`config.mk`:
```
export PLATFORM = asap7
export DESIGN_NAME = mul_pipe_hs
export DESIGN_NICKNAME = d
export VERILOG_FILES = /design/src/rtl/mul_pkg.sv /design/src/rtl/booth_pp_gen.sv /design/src/rtl/mul_pipe_hs.sv
export SDC_FILE = /design/constraint.sdc
export NUM_CORES = 2
export LEC_CHECK = 0
export BUFFER_PORTS_ARGS = -buffer_cell BUFx2_ASAP7_75t_R
export CAP_MARGIN = 10
export CORE_UTILIZATION = 55
export CORNER = TC
export DETAILED_ROUTE_END_ITERATION = 6
export PLACE_DENSITY = 0.74
export SETUP_SLACK_MARGIN = 50.0
export SLEW_MARGIN = 20
export SYNTH_ARGS = -nofsm -noshare
export SYNTH_HDL_FRONTEND = slang
export SYNTH_SLANG_ARGS = --single-unit
```
`constraint.sdc`:
```
# times in ps, capacitances in fF
create_clock -name clk -period 960 [get_ports clk]
set_input_delay 192 -clock clk [delete_from_list [all_inputs] [get_ports clk]]
set_output_delay 192 -clock clk [all_outputs]
set_load 5 [all_outputs]
```
`src/rtl/mul_pkg.sv`:
```
// rtl/mul_pkg.sv - Booth digit encoding and pipeline/tree sizing helpers
package mul_pkg;

  localparam int STAGES = 3;

  typedef enum logic [1:0] {
    SEL_ZERO = 2'd0,
    SEL_ONE  = 2'd1,
    SEL_TWO  = 2'd2
  } booth_sel_e;

  typedef struct packed {
    logic       neg;
    booth_sel_e sel;
  } booth_digit_t;

  function automatic int pp_count(input int width);
    return width / 2 + 1;
  endfunction

  // Overlapping triplet {y[2i+1], y[2i], y[2i-1]} -> digit in {0, +-1, +-2}
  function automatic booth_digit_t booth_decode(input logic [2:0] bits);
    booth_digit_t d;
    d.neg = 1'b0;
    d.sel = SEL_ZERO;
    case (bits)
      3'b001, 3'b010: d.sel = SEL_ONE;
      3'b011:         d.sel = SEL_TWO;
      3'b100: begin
        d.neg = 1'b1;
        d.sel = SEL_TWO;
      end
      3'b101, 3'b110: begin
        d.neg = 1'b1;
        d.sel = SEL_ONE;
      end
      default: ;
    endcase
    return d;
  endfunction

  function automatic int rows_next(input int rows);
    return 2 * (rows / 3) + rows % 3;
  endfunction

  function automatic int rows_at(input int rows, input int level);
    int c;
    c = rows;
    for (int i = 0; i < level; i++) c = rows_next(c);
    return c;
  endfunction

  function automatic int tree_depth(input int rows);
    int c;
    int d;
    c = rows;
    d = 0;
    while (c > 2) begin
      c = rows_next(c);
      d++;
    end
    return d;
  endfunction

endpackage

```
`src/rtl/booth_pp_gen.sv`:
```
// rtl/booth_pp_gen.sv - radix-4 Booth partial products plus negation correction bits
module booth_pp_gen
  import mul_pkg::*;
#(
  parameter int WIDTH = 32,
  parameter int PP_N  = pp_count(WIDTH)
) (
  input  logic [WIDTH+1:0]             xe,
  input  logic [WIDTH+1:0]             ye,
  output logic [PP_N-1:0][2*WIDTH-1:0] pp,
  output logic [PP_N-1:0]              neg
);

  localparam int PW = 2 * WIDTH;

  logic [PW-1:0]    mx1;
  logic [PW-1:0]    mx2;
  logic [WIDTH+2:0] yb;

  assign mx1 = {{(PW - WIDTH - 2){xe[WIDTH+1]}}, xe};
  assign mx2 = mx1 << 1;
  assign yb  = {ye, 1'b0};

  // Negative digits use ~m here; the +1 is carried in neg[i] at bit 2i
  always_comb begin
    booth_digit_t d;
    logic [PW-1:0] m;
    d   = '0;
    m   = '0;
    pp  = '0;
    neg = '0;
    for (int i = 0; i < PP_N; i++) begin
      d = booth_decode(yb[2*i +: 3]);
      case (d.sel)
        SEL_ONE: m = mx1;
        SEL_TWO: m = mx2;
        default: m = '0;
      endcase
      if (d.neg) m = ~m;
      pp[i]  = m << (2 * i);
      neg[i] = d.neg;
    end
  end

endmodule

```
`src/rtl/mul_pipe_hs.sv`:
```
// rtl/mul_pipe_hs.sv - three-stage Booth/Wallace multiplier with valid/ready, tag and flush
module mul_pipe_hs
  import mul_pkg::*;
#(
  parameter int WIDTH = 32,
  parameter int TAG_W = 4
) (
  input  logic               clk,
  input  logic               rst,
  input  logic               flush,
  input  logic               in_valid,
  output logic               in_ready,
  input  logic               sign,
  input  logic [WIDTH-1:0]   x,
  input  logic [WIDTH-1:0]   y,
  input  logic [TAG_W-1:0]   in_tag,
  output logic               out_valid,
  input  logic               out_ready,
  output logic [2*WIDTH-1:0] result,
  output logic [TAG_W-1:0]   out_tag
);

  localparam int PW    = 2 * WIDTH;
  localparam int PP_N  = pp_count(WIDTH);
  localparam int ROWS0 = PP_N + 1;
  localparam int DEPTH = tree_depth(ROWS0);

  logic v1, v2, v3;
  logic rdy1, rdy2, rdy3;

  // Ready ripples back so an empty stage fills even while the output stalls
  assign rdy3      = !v3 || out_ready;
  assign rdy2      = !v2 || rdy3;
  assign rdy1      = !v1 || rdy2;
  assign in_ready  = rdy1;
  assign out_valid = v3;

  logic [WIDTH+1:0]            xe, ye;
  logic [PP_N-1:0][PW-1:0]     pp_d, pp1;
  logic [PP_N-1:0]             neg_d, neg1;
  logic [TAG_W-1:0]            tag1, tag2;
  logic [PW-1:0]               corr1;
  logic [PW-1:0]               sum_d, carry_d, sum2, carry2;

  assign xe = {{2{sign & x[WIDTH-1]}}, x};
  assign ye = {{2{sign & y[WIDTH-1]}}, y};

  booth_pp_gen #(
    .WIDTH (WIDTH),
    .PP_N  (PP_N)
  ) u_pp_gen (
    .xe  (xe),
    .ye  (ye),
    .pp  (pp_d),
    .neg (neg_d)
  );

  always_ff @(posedge clk or negedge rst) begin
    if (!rst) begin
      v1 <= 1'b0;
      v2 <= 1'b0;
      v3 <= 1'b0;
    end else if (flush) begin
      v1 <= 1'b0;
      v2 <= 1'b0;
      v3 <= 1'b0;
    end else begin
      if (rdy1) v1 <= in_valid;
      if (rdy2) v2 <= v1;
      if (rdy3) v3 <= v2;
    end
  end

  always_ff @(posedge clk or negedge rst) begin
    if (!rst) begin
      pp1  <= '0;
      neg1 <= '0;
      tag1 <= '0;
    end else if (rdy1 && in_valid) begin
      pp1  <= pp_d;
      neg1 <= neg_d;
      tag1 <= in_tag;
    end
  end

  always_comb begin
    corr1 = '0;
    for (int i = 0; i < PP_N; i++) corr1[2*i] = neg1[i];
  end

  // Each level groups rows in threes through 3:2 compressors; leftovers pass through
  for (genvar l = 0; l <= DEPTH; l++) begin : g_lvl
    logic [PW-1:0] row [ROWS0];
    if (l == 0) begin : g_leaf
      for (genvar r = 0; r < ROWS0; r++) begin : g_row
        if (r < PP_N) begin : g_pp
          assign row[r] = pp1[r];
        end else begin : g_corr
          assign row[r] = corr1;
        end
      end
    end else begin : g_reduce
      localparam int RP = rows_at(ROWS0, l - 1);
      localparam int NG = RP / 3;
      localparam int RN = rows_at(ROWS0, l);
      for (genvar r = 0; r < ROWS0; r++) begin : g_row
        if (r < 2 * NG && r % 2 == 0) begin : g_sum
          assign row[r] = g_lvl[l-1].row[3*(r/2)]
                        ^ g_lvl[l-1].row[3*(r/2)+1]
                        ^ g_lvl[l-1].row[3*(r/2)+2];
        end else if (r < 2 * NG) begin : g_carry
          assign row[r] = ((g_lvl[l-1].row[3*(r/2)]   & g_lvl[l-1].row[3*(r/2)+1])
                         | (g_lvl[l-1].row[3*(r/2)]   & g_lvl[l-1].row[3*(r/2)+2])
                         | (g_lvl[l-1].row[3*(r/2)+1] & g_lvl[l-1].row[3*(r/2)+2])) << 1;
        end else if (r < RN) begin : g_pass
          assign row[r] = g_lvl[l-1].row[r + NG];
        end else begin : g_zero
          assign row[r] = '0;
        end
      end
    end
  end

  assign sum_d   = g_lvl[DEPTH].row[0];
  assign carry_d = g_lvl[DEPTH].row[1];

  always_ff @(posedge clk or negedge rst) begin
    if (!rst) begin
      sum2   <= '0;
      carry2 <= '0;
      tag2   <= '0;
    end else if (rdy2 && v1) begin
      sum2   <= sum_d;
      carry2 <= carry_d;
      tag2   <= tag1;
    end
  end

  always_ff @(posedge clk or negedge rst) begin
    if (!rst) begin
      result  <= '0;
      out_tag <= '0;
    end else if (rdy3 && v2) begin
      result  <= sum2 + carry2;
      out_tag <= tag2;
    end
  end

endmodule

```
# After elaboration in Yosys (flattened, before gate mapping)
# Cells that the tools add are included.
totals:
  register_bits: 1039
  out_inout_bits: 70
  in_bits: 74
op_classes:
  reduce_logical: 62
  eq_ne: 133
  add_sub_neg: 1
  n_mux: 74
  n_bitwise: 131
op_table:
  columns: ["operator", "count"]
  rows:
  - ["bitwise AND 63 bit", 46]
  - ["OR 63 bit", 32]
  - ["bitwise XOR 64 bit", 31]
  - ["equality test 3 bit (second input constant)", 48]
  - ["case mux 64 bit (2 select lines)", 1]
  - ["bitwise AND 63 x 33 -> 63 bit", 2]
  - ["case mux 62 bit (2 select lines)", 1]
  - ["case mux 60 bit (2 select lines)", 1]
  - ["case mux 58 bit (2 select lines)", 1]
  - ["case mux 56 bit (2 select lines)", 1]
  - ["case mux 54 bit (2 select lines)", 1]
  - ["case mux 52 bit (2 select lines)", 1]
  - ["case mux 50 bit (2 select lines)", 1]
  - ["equality test 3 x 2 -> 1 bit (second input constant)", 32]
  - ["case mux 48 bit (2 select lines)", 1]
  - ["case mux 46 bit (2 select lines)", 1]
  - ["case mux 44 bit (2 select lines)", 1]
  - ["case mux 42 bit (2 select lines)", 1]
  - ["case mux 40 bit (2 select lines)", 1]
  - ["case mux 38 bit (2 select lines)", 1]
  - ["case mux 36 bit (2 select lines)", 1]
  - ["case mux 2 bit (2 select lines)", 17]
  - ["case mux 34 bit (2 select lines)", 1]
  - ["adder 64 bit", 1]
  - ["48 further kinds", 176]

# Longest topological paths before layout
depth:
  word_depth: 18
  mapped_depth: 16
  mapped_depth_nobuf: 14

# Hierarchy
# A second synthesis with hierarchy kept.
unflattened:
  cells_unflattened: 10332
  area_unflattened_um2: 1424.233
by_module_without_submodules:
  columns: ["mod", "area_per_inst_um2", "instances", "cells_per_inst"]
  rows:
  - ["mul_pipe_hs", 1102.161, 1, 7448]
  - ["booth_pp_gen", 322.072, 1, 2884]

# Worst setup path after synthesis
# OpenSTA, ideal clock, no wires.
synth_path:
  kind: "reg2reg"
  start: "register pp1, in the netlist g_lvl[0].row[958]"
  end: "register sum2[63]"
  setup_time_ps: 18.9
  arrival_time_ps: 787.7
  stages_incl_launch_ff: 16
  required_ps: 941.1
  path_buffers: 1
  setup_slack_ps: 153.4
  period_less_slack_ps: 806.6
  path_cell_list: "DFFASRHQNx1 > INVx1 > FAx1 > INVx1 > FAx1 > NAND2x1 > NAND2x1 > BUFx2 > XOR2x2 > FAx1 > XNOR2x2 > XNOR2x2 > XNOR2x2 > XNOR2x2 > XNOR2x2 > OA21x2"
synth_between:
  elab_chain_cells: 13
  elab_cells_between_ends: 33
  cone_classes: "33 x bitwise"
synth_rtl:
  columns: ["item", "line", "source"]
  rows:
  - ["start, declared", "mul_pipe_hs.sv:39", "logic [PP_N-1:0][PW-1:0] pp_d, pp1;"]
  - ["start signal, assigned", "mul_pipe_hs.sv:80", "pp1 <= pp_d;"]
  - ["bitwise XOR 64 bit", "mul_pipe_hs.sv:109", "^ g_lvl[l-1].row[3*(r/2)+1]"]
  - ["bitwise XOR 64 bit", "mul_pipe_hs.sv:110", "^ g_lvl[l-1].row[3*(r/2)+2];"]
  - ["bitwise AND 63 bit", "mul_pipe_hs.sv:113", "| (g_lvl[l-1].row[3*(r/2)] & g_lvl[l-1].row[3*(r/2)+2])"]
  - ["OR 63 bit", "mul_pipe_hs.sv:113", null]
  - ["OR 63 bit", "mul_pipe_hs.sv:114", "| (g_lvl[l-1].row[3*(r/2)+1] & g_lvl[l-1].row[3*(r/2)+2])) << 1;"]
  - ["bitwise XOR 64 bit", "mul_pipe_hs.sv:109", null]
  - ["bitwise XOR 64 bit", "mul_pipe_hs.sv:110", null]
  - ["bitwise XOR 64 bit", "mul_pipe_hs.sv:109", null]
  - ["bitwise XOR 64 bit", "mul_pipe_hs.sv:110", null]
  - ["bitwise XOR 64 bit", "mul_pipe_hs.sv:109", null]
  - ["bitwise XOR 64 bit", "mul_pipe_hs.sv:110", null]
  - ["bitwise XOR 64 bit (*)", "mul_pipe_hs.sv:109", null]
  - ["bitwise XOR 64 bit (*)", "mul_pipe_hs.sv:110", null]
  - ["end signal, assigned", "mul_pipe_hs.sv:133", "sum2 <= sum_d;"]
  - ["end, declared", "mul_pipe_hs.sv:43", "logic [PW-1:0] sum_d, carry_d, sum2, carry2;"]
# Mark *: on every way between the ends. The rest lies on a longest branch, timed or not.
# A chain may end at the register's enable or synchronous reset.

# Worst setup path after layout
# Ends and elaborated chain as after synthesis.

==> summary.txt <==
Outcome
  • Status: complete, no violations

Drt
  • Drt via density: 8.383
  • M2 wire length: 7.019 mm
  • DR pass1 iterations: 5
  • M3 wire len: 10.78 mm
  • ANT nets after route: 0
  • Initial DRC Count: 1776
  • Post-Route WL: 22.35 mm
  • Vias: 61.63k
  • M4 Wirelength: 3.952 mm
  • DR DRC count: 0
  • Avg WL per Cell: 3.041 um

Placed design
  • Placed cell areas: 937.5 um2
  • Gp weighted congestion: 0.6067
  • DPL Wire Length: 14.89 mm
  • Buffers on Ports: 143
  • DP Cell Count: 7253
  • Pre-CTS setup slack: 150.7 ps

Synthesis
  • Post-synthesis cell count: 6380
  • Post-synthesis area per instance: 0.1428 um2
  • Yosys warnings: 1
  • Synth unique cells: 42
  • Synth Cell Area: 911.3 um2
  • Async SR Flop Fraction: 1.000
  • FF+latch count, synth: 794
  • Seq/Total Area, Yosys: 0.3303
  • Synth Flop Type: DFFASRHQNx1

Timing
  • Tcrit/Tclk final: 0.8417
  • Worst Slack Setup Final: 152.0 ps
  • F_max: 1.238 GHz
  • Worst Tran Pin Value: 312.9 ps
  • Fin Setup TNS: 0 ps
  • Final setup skew: 13.94 ps
  • Tmin final: 808.0 ps
  • RSZ-0062 raised after global routing: no
  • Final hold slack: 55.73 ps
  • Final Max Slew Viols: 0
  • Final hold vios: 0
  • Final setup vio count: 0
  • Relative slew slack: 0.02228

Global route
  • First-pass GRT wire length: 33.02 mm
  • GRT overflow: 0
  • Tot GR Track Use: 0.1456
  • Largest net degree at the start of global routing: 145
  • Vias in the first global route: 54.23k

Floorplan
  • Die Span Y: 42.70 um
  • Cell Rows: 150
  • Io pins: 144
  • Die area: 0.001824 mm2
  • Die W: 42.70 um
  • Core Area: 0.001647 mm2
  • Initial cell density of the core: 0.5533

Power and ir drop
  • Clock power frac: 0.089
  • Peak VDD IR: 7273 uV
  • Pint: 4.501 mW
  • P_leak: 578.4 nW
  • Power per Cell Area: 9085 mW/mm2
  • Pwr Total: 8.731 mW
  • Switch share: 0.4844
  • Switch Pwr: 4.229 mW
  • Flop pwr share: 0.167
  • Comb pwr share: 0.744

Final layout
  • Nets: 7552
  • Final std cells w/o fill: 7351
  • Syn-to-layout area delta: 5.464%
  • Share of cells above drive strength 1: 0.2938
  • Antenna cells: 0
  • Post-route design area: 961.0 um2
  • Final Util: 0.5836
  • Filler cells: 8249

Setup path
  • Slowest cell delay on critical path: 118 ps
  • Crit Path Class: flip-flop to flip-flop
  • Max Fanout on Critical Path: 12
  • WP buf/inv: 2
  • Worst EP arrival: 896 ps
  • Top Family by Delay on Critical Path: adder cells
  • Top cell by count, worst path: XNOR2x2
  • Cell breakdown of the critical path: INVx1, FAx1, INVx1, FAx1, NAND2x1, NAND2x1, XOR2x2, FAx1, XNOR2x2, XNOR2x2, XNOR2x2, XNOR2x2, XNOR2x2, OA21x2
  • Crit Reg-Reg Startpoint: g_lvl[0].row[958]$_DFFE_PN0P_
  • CP max stage cell: FAx1
  • CP Data Required Time: 1048 ps
  • Crit. End Element: flip-flop
  • CP startpoint: g_lvl[0].row[958]$_DFFE_PN0P_
  • Crit start category: flip-flop

Clock network
  • Worst-path clk slew: 16 ps
  • Resized Gates After CTS: 0
  • CTS Buf Count: 47
  • CTS Hold Bufs: 0
  • CTS tree: done
  • Worst-case clock buffer depth: 3
  • Clk sinks: 794
  • Max H-tree Level: 2
  • Setup Fix Bufs, Post-CTS: 0
  • Clock latency on the worst-skew pair: 111 ps
  • Clock root buffer: BUFx8

Job
  • Max-Cap Viols: 0

Hold path
  • Hold Crit Class: flip-flop to flip-flop
  • Worst hold path startpoint: result[7]$_DFFE_PN0P_
power by group through the flow:
stage	Sequential (mW)	Clock [mW]	Combinational, mW
final	1.46	0.777	6.50
after global routing	1.47	0.802	6.81
after CTS	1.46	0.772	6.51
after detailed placement	1.48	0	6.50
after global placement	1.47	0	6.42
after floorplan	1.41	0	5.67
logic make-up after synthesis:
kind of cell | count (synthesis) | synth area share
compound gates | 1838 | 0.2227
xor+xnor | 790 | 0.1391
fa+ha+maj | 596 | 0.1288
buf+inv | 1363 | 0.08174
flops | 794 | 0.3303
other cells | 1 | 0.00004800
simple gates | 998 | 0.09734
flip-flops by register name (all words and copies together) (netlist names):
name	count
out_tag	4
out_valid	1
tag1	4
carry2	59
neg1	16
v2	1
sum2	64
result	64
v1	1
g_lvl.row	576
tag2	4
cells in the final DEF, fill, tap and decap left out, types with 104 or more instances in the layout:
cell         count
INVx1          864
DFFASRHQNx1    794
TIEHIx1        794
OA21x2         596
FAx1           537
AO22x1         485
AO21x1         447
NAND2x1        432
XNOR2x2        420
XOR2x2         366
BUFx2          147
NOR2x1         142
AOI21x1        105
AND2x2         104
cell usage after synthesis (2+ instances only):
cell         instances  area (um2)
AOI21x1            105       12.25
AO22x1             485       63.64
AOI221x1             3      0.6124
OA211x2             81       9.448
XNOR2x1              4      0.6998
AND2x2             104       9.098
OR2x2               88       7.698
AND3x1              72       6.299
FAx1               537       109.6
BUFx4f               2      0.2333
BUFx3                6      0.5249
OA22x2              13       1.895
AOI22x1              2      0.2916
OA31x2              11       2.406
MAJx2               59       7.742
XOR2x2             366       58.70
OR5x1                3      0.3499
AO221x1              8       1.166
AO211x2              4      0.9331
AOI211x1             4      0.6998
NAND2x1            432       37.79
OAI21x1             65       7.582
BUFx6f               2      0.2916
OA21x2             596       60.83
NOR2x1             142       12.42
OA221x2              2      0.4666
OR3x1               96       8.398
AO32x1               3      0.3499
AO21x1             448       39.19
DFFASRHQNx1        794       301.0
AND4x1              35       3.572
NOR3x1               5      0.8019
OAI22x1              6      0.8748
NAND3x1              2      0.3208
BUFx2              489       35.65
INVx1              864       37.79
OR4x1               18       1.837
XNOR2x2            420       67.36
area by class of cell:
| cell class | instances | area, um2 | area share |
|---|---|---|---|
| multi-input combinational | 4222 | 535.7 | 0.5575 |
| clock buffer | 72 | 18.66 | 0.01942 |
| tap | 376 | 10.96 | 0.01141 |
| inverter | 864 | 37.79 | 0.03932 |
| tie | 794 | 34.73 | 0.03614 |
| clock inverter | 11 | 0.8894 | 0.0009254 |
| sequential | 794 | 301.0 | 0.3132 |
| timing repair buffer | 218 | 21.27 | 0.02213 |
routing by layer:
metal  up-vias  GRT usage  share of wire
M1       19910          -              -
M2       35580     0.3546           0.31
M3        5728     0.2882           0.48
M4         387    0.05061           0.18
M5          22    0.02432          0.025
M6           0   0.001429         0.0018
M7           -          0              0
final timing paths:
check / endpoint / slack, ps / depth (start not counted)
max: sum2[63]$_DFFE_PN0P_ / 152 / 14
min: result[7]$_DFFE_PN0P_ / 56 / 1
max reg2reg: sum2[63]$_DFFE_PN0P_ / 152 / 14
min reg2reg: result[7]$_DFFE_PN0P_ / 56 / 1
max in group asynchronous: carry2[61]$_DFFE_PN0P_ / 606 / 3
min in group asynchronous: sum2[10]$_DFFE_PN0P_ / 103 / 1
(Power assumes the default switching activity.)
